$ cat src/rtl/counter_pkg.sv
// Shared encodings for the parameterised up/down counter.
package counter_pkg;

   // Counting mode selected on the mode input; the reserved code behaves as wrap.
   typedef enum logic [1:0] {
      MODE_WRAP    = 2'b00,
      MODE_SAT     = 2'b01,
      MODE_ONESHOT = 2'b10,
      MODE_RSVD    = 2'b11
   } mode_e;

   // One-shot sequencer states.
   typedef enum logic [1:0] {
      ST_IDLE = 2'b00,
      ST_RUN  = 2'b01,
      ST_DONE = 2'b10
   } state_e;

endpackage

$ cat src/rtl/counter_param.sv
// Up/down counter with programmable limit: wrap, saturate and one-shot modes,
// registered terminal-count pulse and sticky overflow flag.
module counter_param
   import counter_pkg::*;
#(
   parameter int               WIDTH     = 8,
   parameter logic [WIDTH-1:0] RESET_VAL = '0
) (
   input  logic             clk,
   input  logic             reset,
   input  logic             en,
   input  logic             up,
   input  logic             load,
   input  logic [WIDTH-1:0] load_val,
   input  logic [WIDTH-1:0] limit,
   input  logic [1:0]       mode,
   input  logic             start,
   input  logic             clr_flags,
   output logic [WIDTH-1:0] count,
   output logic             tc,
   output logic             ovf,
   output logic             busy
);

   logic [WIDTH-1:0] count_q, count_d;
   logic             tc_q, tc_d;
   logic             ovf_q, ovf_d;
   state_e           state_q, state_d;

   logic [WIDTH-1:0] step_val;
   logic [WIDTH-1:0] end_val;
   logic             at_top;
   logic             at_bot;
   logic             ovf_set;
   logic             is_oneshot;

   // Terminal detection: a count above limit (only reachable by load) counts as top.
   assign at_top     = up && (count_q >= limit);
   assign at_bot     = !up && (count_q == '0);
   assign step_val   = up ? count_q + WIDTH'(1) : count_q - WIDTH'(1);
   assign end_val    = up ? limit : '0;
   assign is_oneshot = (mode == MODE_ONESHOT);

   // Next-state logic: load beats start, start beats an enabled step.
   always_comb begin
      count_d = count_q;
      tc_d    = 1'b0;
      ovf_set = 1'b0;
      state_d = state_q;

      if (!is_oneshot) begin
         state_d = ST_IDLE;
      end

      if (load) begin
         count_d = load_val;
      end else if (is_oneshot && start && (state_q != ST_RUN)) begin
         count_d = up ? '0 : limit;
         state_d = ST_RUN;
      end else if (en) begin
         case (mode)
            MODE_SAT: begin
               if (at_top || at_bot) begin
                  tc_d    = 1'b1;
                  ovf_set = 1'b1;
               end else begin
                  count_d = step_val;
               end
            end
            MODE_ONESHOT: begin
               if (state_q == ST_RUN) begin
                  if (at_top || at_bot) begin
                     state_d = ST_DONE;
                     tc_d    = 1'b1;
                  end else begin
                     count_d = step_val;
                     if (step_val == end_val) begin
                        state_d = ST_DONE;
                        tc_d    = 1'b1;
                     end
                  end
               end
            end
            default: begin
               if (at_top) begin
                  count_d = '0;
                  tc_d    = 1'b1;
                  ovf_set = 1'b1;
               end else if (at_bot) begin
                  count_d = limit;
                  tc_d    = 1'b1;
                  ovf_set = 1'b1;
               end else begin
                  count_d = step_val;
               end
            end
         endcase
      end

      ovf_d = ovf_set | (ovf_q & ~clr_flags);
   end

   // State register with asynchronous active-low reset.
   always_ff @(posedge clk or negedge reset) begin
      if (!reset) begin
         count_q <= RESET_VAL;
         tc_q    <= 1'b0;
         ovf_q   <= 1'b0;
         state_q <= ST_IDLE;
      end else begin
         count_q <= count_d;
         tc_q    <= tc_d;
         ovf_q   <= ovf_d;
         state_q <= state_d;
      end
   end

   assign count = count_q;
   assign tc    = tc_q;
   assign ovf   = ovf_q;
   assign busy  = (state_q == ST_RUN);

endmodule

$ cat config.mk
export PLATFORM = ihp-sg13g2
export DESIGN_NAME = counter_param
export DESIGN_NICKNAME = d
export VERILOG_FILES = /design/src/rtl/counter_pkg.sv /design/src/rtl/counter_param.sv
export SDC_FILE = /design/constraint.sdc
export NUM_CORES = 1
export LEC_CHECK = 0
export BUFFER_PORTS_ARGS = -buffer_cell sg13g2_buf_2
export CORE_UTILIZATION = 60
export CTS_BUF_LIST = sg13g2_buf_8
export DETAILED_ROUTE_END_ITERATION = 6
export PLACE_DENSITY_LB_ADDON = 0.08
export SETUP_SLACK_MARGIN = 0.15
export SKIP_LAST_GASP = 1
export SLEW_MARGIN = 0
export SYNTH_ARGS = -nofsm -noshare
export SYNTH_HDL_FRONTEND = slang
export SYNTH_SLANG_ARGS = --single-unit
$ cat constraint.sdc
create_clock -name clk -period 3.7 [get_ports clk]
set_input_delay 0.37 -clock clk [delete_from_list [all_inputs] [get_ports clk]]
set_output_delay 0.37 -clock clk [all_outputs]
set_load 0.01 [all_outputs]
==> metrics.cfg, run 1 <==
[worst_setup_path]
regToRegEndpoint = count[3]
end_kind = register
start_kind = primary input
r2r_cells = 10
regToRegSetupSlack_ns = 1.76
crit_start = up
timing.rr.start = count[0]
cp.arrival_ns = 1.95
critPathRequiredTime_ns = 3.70
criticalPathCategory = primary input to register
setup.worst_path.end = tc
path_max_fanout = 7

[cts]
max-clock-path-buffers = 2
ctsResizeCount = 0
numCtsBuffers = 3
cts_tree = done
postCtsHoldBufs = 0
clk_latency_ns = 0.12
clkTransAtPathRegs_ns = 0.03
post-cts-setup-buffers = 0
cts.sinks = 12
htreeDepth = 1
clockRootBuffer = buf_8

[synth]
netlist_area_sq_mm = 0.00257
synth_nets = 231
synth_area_per_cell_sq_um = 12.5
synth_comb_area_leader = simple AND/OR/NAND/NOR gates
synth-seq-cells = 12
yosys.area_share.simple_pct = 35.2
synthMuxAreaShare_pct = 5.01
ys_warn_count = 1
synth_cells = 206
yosysUniqueCellTypes = 35
synth_xor_area_share_pct = 7.34
yosysSeqAreaShare_pct = 22.9
synth_compound_gate_area_share_pct = 22.6
synth_ff_type = dfrbpq_1

[grt]
grt_start_max_net_pins = 9
grt_pass1_vias = 1596
grt_use_total_pct = 8.58
grt_pass1_wl_um = 9660
antenna_found_initial = 0
gr-total-overflow = 0

[final_layout]
final_common_cell = buf_2
fin_nets = 273
syn_to_final_growth_pct = 14.1
final_cell_mix = 35 x buf_2, 25 x o21ai_1, 20 x nor2_1, 15 x nor2b_1
diodes = 0
final_layout_size_suffix_gt1_share_pct = 19.1

[drt]
vias = 1612
via_per_inst = 6.55
ant_nets = 0
drt_pass1_iterations = 4
drt_iter0_markers = 180
wirelength_um = 6030
wire_per_inst_um = 24.5
drcViolationCount = 0

[sta]
drv_fanout = 0
slew-limit-headroom_pct = 86.4
final-setup-viol-count = 0
holdWs_ns = 0.346
finalClockSkew_ns = 0.00117
tns_ns = 0
fmax_ghz = 0.512
finalCriticalPeriod_ns = 1.95
period_share_pct = 52.8
hold_viol = 0
worst_pin_slew_ns = 0.342
rsz0062_at_grt = false
final_max_slew_viol_count = 0

[die]
start_util_pct = 65.6
n_tap_cell = 0
io_pins = 36
num_rows = 16
die_area_sq_mm = 0.0101
coreArea_sq_mm = 0.00392
dieHeight_um = 100
dieWidth_um = 100

[power_and_ir_drop]
leakagePower_uw = 0.0760
power_density_mw_per_mm2 = 187
peakVddDrop_mv = 1.90

[placed_design]
dp_hpwl_um = 4940
io_buffers = 35
gp_congestion = 0.502

[worst_hold_path]
worstHoldPathType = register to register

[run]
maxCapViolCount = 0

[outcome]
status = complete, no violations

state kept, by name, indices dropped and copies added, names as in the netlist:
signal   flops
count        8
state_q      2
ovf          1
tc           1
layout make-up:
class | instances | area [sq um]
Multi-Input combinational cell | 172 | 1800
Fill cell | 206 | 985
Timing Repair Buffer | 47 | 405
Inverter | 12 | 67.1
Sequential cell | 12 | 588
Clock buffer | 3 | 70.8
stage by stage:
stage	util, %	area [sq um]	setup slack, ns	std cells	power [uW]
finish	74.9	2930	1.75	246	550
global route	74.9	2930	1.57	246	580
CTS	74.9	2930	1.77	246	548
detailed placement	73.1	2860	1.66	243	458
global placement	73.1	2860	1.75	243	453
floorplan	-	2570	2.19	206	395
routing by layer:
metal   wire length, um  vias up  track usage (%)
Metal3             2710       82             13.2
Metal2             2820      708             21.5
Metal5                0        -                0
Metal1                -      822                -
Metal4              506        0            0.742
cells by family (layout without fill, tap and decap cells):
family	count (synthesis)	after routing
AO/OA/AOI/OAI	57	57
XOR/XNOR	13	13
buffers and inverters	22	62
flip-flops	12	12
multiplexers	6	6
AND/OR/NAND/NOR	96	96
report_power, final:
group          switching (uW)  internal, uW  total [uW]
clock network            29.1          59.7        88.8
registers                19.7           206         225
logic                     135           101         236
total                     183           366         550
critical path: stages:
cell and delay, ns:
buf_2 0.08, buf_1 0.12, buf_1 0.15, nor4_2 0.24, a22oi_1 0.19, xnor2_1 0.18, nor4_2 0.14, a221oi_1 0.12
nor3_2 0.18, a21oi_2 0.10, nor3_2 0.08
synthesized netlist by cell type (6+ instances only):
cell      count  area [sq um]
a22oi_1      12           130
nor2_1       20           145
nand3_1      12           109
o21ai_1      25           227
nand2_1      11          79.8
xnor2_1       9           131
inv_1        11          59.9
nand2b_1      6          54.4
a21oi_1      11          99.8
nor2b_1      15           136
dfrbpq_1     12           588
worst min path at each step:
| stage | endpoint | cells after the start | from |
|---|---|---|---|
| finish | ovf | 2 | ovf |
| global route | count[4] | 2 | count[4] |
| CTS | count[4] | 2 | count[4] |
| detailed placement | ovf | 2 | ovf |
| global placement | state_q[0] | 2 | state_q[0] |
| floorplan | state_q[0] | 2 | state_q[0] |
No activity file was read; power rests on OpenSTA's default activity.
==> run 2, diff against run 1 <==
CORE_UTILIZATION = 58   (was 60)
clock period = 2 ns   (was 3.7 ns; I/O delays follow)
==> run 2 against run 1 <==
Compared with the run above:
- critical path depth shrank 3
- first-iteration DRC count is 19% lower
- sequential share of layout area fell by 0.086 points
- final area rose by 0.43%
- final cell count is 0.41% higher
- via count is 3.2% higher
- global-route usage increased by 0.082 points
- worst hold slack lost 0.077 ns
- die area up 2.2%
- critical endpoint unchanged
==> metrics.cfg, run 2 (synthesis results as in run 1) <==
[power_and_ir_drop]
peakVddDrop_mv = 2.88  ; was 1.90 mV
sw_frac_of_total_pct = 33.8  ; was 33.3%
leakagePower_uw = 0.0949  ; was 0.0760 uW
comb_power_share_pct = 41.1  ; was 42.9%
p_sw_uw = 346  ; was 183 uW
power_density_mw_per_mm2 = 347  ; was 187 mW/mm^2
p_int_uw = 678  ; was 366 uW
seqPwrFrac_pct = 42.8  ; was 41.0%
power.share.clock_pct = 16.1  ; was 16.2%

[final_layout]
seqCellArea_sq_um = 588  ; unchanged
fin_util_pct = 69.2  ; was 74.9%
fin_nets = 274  ; was 273
final_layout_size_suffix_gt1_share_pct = 19.4  ; was 19.1%
syn_to_final_growth_pct = 14.6  ; was 14.1%
largest_register_ffs = 8  ; unchanged
final_common_cell = buf_2  ; unchanged
fillers = 235  ; was 206
final_cell_mix = 35 x buf_2, 25 x o21ai_1, 20 x nor2_1, 15 x nor2b_1, 13 x buf_1  ; was 35 x buf_2, 25 x o21ai_1, 20 x nor2_1, 15 x nor2b_1
multi_input_area_sq_mm = 0.00181  ; was 0.00180 sq mm
diodes = 0  ; unchanged

[sta]
finalCriticalPeriod_ns = 1.66
final-setup-viol-count = 0  ; unchanged
fmax_ghz = 0.602
period_share_pct = 83.1
slew-limit-headroom_pct = 88.5  ; was 86.4%
drv_fanout = 0  ; unchanged
worst_pin_slew_ns = 0.288  ; was 0.342 ns
hold_viol = 0  ; unchanged
finalClockSkew_ns = 0.00102  ; was 0.00117 ns
setup_slack_ns = 0.338  ; was 1.75 ns
tns_ns = 0  ; unchanged
rsz0062_at_grt = false  ; unchanged
final_max_slew_viol_count = 0  ; unchanged

[run]
maxCapViolCount = 0  ; unchanged

[cts]
cts.sinks = 12  ; unchanged
postCtsHoldBufs = 0  ; unchanged
clkTransAtPathRegs_ns = 0.03  ; about the same
cts_tree = done  ; unchanged
clk_latency_ns = 0.12  ; about the same
clockRootBuffer = buf_8  ; unchanged
htreeDepth = 1  ; unchanged
max-clock-path-buffers = 2  ; unchanged
numCtsBuffers = 3  ; unchanged

[outcome]
status = complete, no violations  ; unchanged

[die]
dieHeight_um = 102  ; was 100 um
dieWidth_um = 102  ; was 100 um
n_tap_cell = 0  ; unchanged
coreArea_sq_mm = 0.00426  ; was 0.00392 sq mm
io_pins = 36  ; unchanged
start_util_pct = 60.4  ; was 65.6%
num_rows = 17  ; was 16
die_area_sq_mm = 0.0103  ; was 0.0101 sq mm

[worst_setup_path]
criticalPathCategory = register to register  ; was primary input to register
end_kind = register  ; unchanged
cp.arrival_ns = 1.66  ; was 1.95 ns
start_kind = register  ; was primary input
critPathMostFrequentCell = nor3_2
max_stage_delay_ns = 0.30  ; was 0.24 ns
path_max_fanout = 7  ; unchanged
cp_cell_sequence = nor4_2, a22oi_1, xnor2_1, and3_1, a221oi_1, nor3_2, a21oi_2, nor3_2  ; was buf_2, buf_1, buf_1, nor4_2, a22oi_1, xnor2_1, nor4_2, a221oi_1, nor3_2, a21oi_2, nor3_2
critPathRequiredTime_ns = 2.00  ; was 3.70 ns
crit_path_top_delay_cell = nor4_2  ; unchanged

[grt]
grt_use_total_pct = 8.66  ; was 8.58%
grt_start_max_net_pins = 9  ; unchanged
grt_pass1_vias = 1694  ; was 1596
grt_pass1_wl_um = 10300  ; was 9660 um
gr-total-overflow = 0  ; unchanged
antenna_found_initial = 0  ; unchanged

[drt]
via_per_inst = 6.74  ; was 6.55
drt_pass1_iterations = 4  ; unchanged
wirelength_um = 6240  ; was 6030 um
vias = 1664  ; was 1612
wire_per_inst_um = 25.3  ; was 24.5 um
drcViolationCount = 0  ; unchanged
ant_nets = 0  ; unchanged
drt_iter0_markers = 145  ; was 180

[placed_design]
gp_congestion = 0.530  ; was 0.502
place_worst_setup_slack_ns = 0.263  ; was 1.66 ns
dp_hpwl_um = 5110  ; was 4940 um
io_buffers = 35  ; unchanged

[worst_hold_path]
worstHoldPathType = primary input to register  ; was register to register

==> run 2: timing repair <==
action | 4_1_cts | 5_1_grt
setup buffers | 0 | 0
gates resized for setup | 0 | 1
endpoints found under the setup margin | 0 | 4
==> run 2: final cells by class <==
type,instances,area share (%)
Clock buffer,3,2.40
Inverter,12,2.28
Multi-Input combinational cell,172,61.4
Sequential cell,12,20.0
Timing Repair Buffer,48,14.0
==> run 2: metrics by stage <==
step	hold WS, ns	cell area [sq um]	power (uW)	instances
global route	0.274	2950	1090	247
detailed placement	0.332	2870	851	244
CTS	0.266	2940	1020	247
global placement	0.325	2870	840	244
finish	0.269	2950	1020	247
floorplan	0.297	2570	731	206
==> run 2: path summary, 6_finish.rpt <==
| check | startpoint | endpoint | slack, ns | depth (start not counted) |
|---|---|---|---|---|
| worst max-delay path | count[1] | tc | 0.34 | 8 |
| worst min-delay path | clr_flags | ovf | 0.27 | 3 |
| worst max register to register | count[1] | tc | 0.34 | 8 |
| worst min register to register | state_q[0] | state_q[0] | 0.34 | 2 |
| max in group asynchronous | reset | ovf | 1.43 | 2 |
| min in group asynchronous | reset | count[2] | 0.29 | 1 |
==> run 2: routing by layer <==
layer	global-route usage, %	up-vias	wire length [um]
Metal3	13.2	80	2810
Metal1	-	827	-
Metal2	21.9	757	2970
Metal5	0	-	0
Metal4	0.845	0	463
==> run 2: power groups by stage <==
stage | Sequential (uW) | Combinational [uW] | Clock (uW)
6_report | 438 | 420 | 165
5_1_grt | 443 | 468 | 175
2_1_floorplan | 412 | 319 | 0
3_3_place_gp | 436 | 404 | 0
4_1_cts | 437 | 415 | 167
3_5_place_dp | 439 | 412 | 0
==> run 2: critical path, delay by kind of cell (launching register included) <==
family	cells	cell delay, ns
compound gates	3	0.37
xor+xnor	1	0.18
flops	1	0.25
simple gates	4	0.73
==> run 3, diff against run 2 <==
clock period = 1.6 ns   (was 2 ns; I/O delays follow)
==> run 3 against run 2 <==
Compared with the run above:
- sequential share of layout area fell by 1.6 points
- sequential power rose by 27%
- global-route usage rose by 0.46 points
- largest cell class unchanged
==> metrics.cfg, run 3 (synthesis results as in run 1) <==
[sta]
period_share_pct = 93.8  ; was 83.1%
fmax_ghz = 0.666  ; was 0.602 GHz
drv_fanout = 0  ; unchanged
worst_pin_slew_ns = 0.317  ; was 0.288 ns
hold_viol = 0  ; unchanged
final-setup-viol-count = 0  ; unchanged
finalCriticalPeriod_ns = 1.50  ; was 1.66 ns
rsz0062_at_grt = true  ; was false
final_max_slew_viol_count = 0  ; unchanged
slew-limit-headroom_pct = 87.4  ; was 88.5%
finalClockSkew_ns = 0.000704  ; was 0.00102 ns

[die]
die_area_sq_mm = 0.0103  ; unchanged
dieWidth_um = 102  ; unchanged
n_tap_cell = 0  ; unchanged
start_util_pct = 60.4  ; unchanged
coreArea_sq_mm = 0.00426  ; unchanged
dieHeight_um = 102  ; unchanged
io_pins = 36  ; unchanged
num_rows = 17  ; unchanged

[drt]
wl_metal4_um = 729  ; was 463 um
vias = 1876  ; was 1664
wire_per_inst_um = 24.8  ; was 25.3 um
ant_nets = 0  ; unchanged
drcViolationCount = 0  ; unchanged
drt_pass1_iterations = 5  ; was 4
wirelength_metal2_um = 3230  ; was 2970 um
route.metal3.wl_um = 2920  ; was 2810 um
wirelength_um = 6890  ; was 6240 um
via_per_inst = 6.75  ; was 6.74
drt_iter0_markers = 146  ; was 145

[grt]
gr-usage-metal3_pct = 13.6  ; was 13.2%
gr-total-overflow = 0  ; unchanged
grt_pass1_wl_um = 10800  ; was 10300 um
use_metal2_pct = 23.7  ; was 21.9%
grt_use_total_pct = 9.12  ; was 8.66%
antenna_found_initial = 0  ; unchanged
gr-max-usage-layer = Metal2  ; unchanged
grt_pass1_vias = 1715  ; was 1694
grtUsagemetal4_pct = 0.752  ; was 0.845%
grt_start_max_net_pins = 9  ; unchanged

[power_and_ir_drop]
power_density_mw_per_mm2 = 430  ; was 347 mW/mm^2
leakagePower_uw = 0.0832  ; was 0.0949 uW
p_int_uw = 918  ; was 678 uW
sw_frac_of_total_pct = 34.6  ; was 33.8%
comb_power_share_pct = 45.3  ; was 41.1%
finalPower_uw = 1400  ; was 1020 uW
peakVddDrop_mv = 3.94  ; was 2.88 mV
seqPwrFrac_pct = 39.5  ; was 42.8%
p_sw_uw = 487  ; was 346 uW
power.share.clock_pct = 15.2  ; was 16.1%

[cts]
htreeDepth = 1  ; unchanged
max-clock-path-buffers = 2  ; unchanged
cts.sinks = 12  ; unchanged
clkTransAtPathRegs_ns = 0.03  ; about the same
clockRootBuffer = buf_8  ; unchanged
numCtsBuffers = 3  ; unchanged
postCtsHoldBufs = 0  ; unchanged
clk_latency_ns = 0.13  ; was 0.12 ns
cts_tree = done  ; unchanged

[final_layout]
fillers = 201  ; was 235
diodes = 0  ; unchanged
largest_register_ffs = 8  ; unchanged
final_layout_size_suffix_gt1_share_pct = 25.5  ; was 19.4%
fin_nets = 305  ; was 274
final_common_cell = buf_2  ; unchanged
syn_to_final_growth_pct = 27.1  ; was 14.6%
finalInstanceArea_sq_mm = 0.00327  ; was 0.00295 sq mm
final_cell_mix = 43 x buf_2, 35 x buf_1, 25 x o21ai_1, 19 x nor2_1, 14 x nor2b_1  ; was 35 x buf_2, 25 x o21ai_1, 20 x nor2_1, 15 x nor2b_1, 13 x buf_1
finalNonFillerCells = 278  ; was 247

[worst_setup_path]
cp.arrival_ns = 1.51  ; was 1.66 ns
end_kind = register  ; unchanged
regToRegSetupSlack_ns = 0.1  ; was 0.34 ns
start_kind = register  ; unchanged
crit_start = count[2]  ; was count[1]
path_max_fanout = 6  ; was 7
critPathRequiredTime_ns = 1.61  ; was 2.00 ns
timing.rr.start = count[2]  ; was count[1]
criticalPathCategory = register to register  ; unchanged

[placed_design]
io_buffers = 35  ; unchanged
dp_hpwl_um = 5460  ; was 5110 um
gp_congestion = 0.530  ; about the same
dpl_cell_area_sq_mm = 0.00299  ; was 0.00287 sq mm
placed_cells_incl_taps = 260  ; was 244

[worst_hold_path]
worstHoldPathType = primary input to register  ; unchanged
worstHoldStart = clr_flags  ; unchanged

[outcome]
status = complete, no violations  ; unchanged

[run]
maxCapViolCount = 0  ; unchanged

==> run 3: changes by cell type in the layout (fill, tap and decap cells not counted), moves of 2 or more <==
cell	previous run	this run
dfrbpq_2	0	6
a21oi_2	2	4
dfrbpq_1	12	6
nor4_2	2	5
buf_2	35	43
nor4_1	3	0
a21oi_1	10	8
buf_1	13	35
==> run 3: metal layers <==
layer	up-vias	part of all wire, %
Metal1	891	-
Metal2	844	47
Metal3	138	42
Metal4	3	11
Metal5	-	0.17
==> run 3: worst max-delay path, stage by stage, from the launching register on <==
cell and delay (ns):
dfrbpq_2 0.22, nor4_2 0.21, a22oi_1 0.15, xnor2_1 0.17, nor4_2 0.17, a221oi_1 0.14
nor3_2 0.16, o21ai_1 0.09, nor2b_1 0.08
==> run 3: worst paths after layout <==
path                         endpoint  depth (start not counted)
setup / recovery           state_q[0]                          8
hold / removal                    ovf                          3
setup reg to reg           state_q[0]                          8
hold reg to reg                   ovf                          2
max in group asynchronous  state_q[1]                          2
min in group asynchronous    count[2]                          1
==> run 3: repair_timing <==
action,in CTS,in global routing
endpoints found under the hold margin,0,0
gates resized for setup,10,14
setup endpoints to repair,12,12
setup buffers,8,7
pin swaps,9,16
==> run 3: per-stage QoR <==
stage | setup TNS (ns) | hold slack (ns) | worst slack, ns | util, %
floorplan | 0 | 0.257 | 0.159 | -
global placement | 0 | 0.324 | 0.101 | 70.2
detailed placement | -0.0163 | 0.337 | -0.0138 | 70.2
CTS | 0 | 0.206 | 0.145 | 73.9
global route | 0 | 0.211 | 0.00576 | 76.8
finish | 0 | 0.215 | 0.0992 | 76.8
==> run 3: layout make-up <==
type / instances / area (sq um) / area share (%)
Inverter: 12 / 67.1 / 2.05
Timing Repair Buffer: 79 / 668 / 20.4
Sequential cell: 12 / 599 / 18.3
Clock buffer: 3 / 70.8 / 2.17
Multi-Input combinational cell: 172 / 1860 / 57.0
==> run 3: power by group through the flow <==
| stage | Combinational [uW] | Clock [uW] | Sequential (uW) |
|---|---|---|---|
| finish | 636 | 213 | 555 |
| global route | 691 | 227 | 561 |
| CTS | 581 | 217 | 549 |
| detailed placement | 551 | 0 | 546 |
| global placement | 531 | 0 | 544 |
| floorplan | 398 | 0 | 515 |
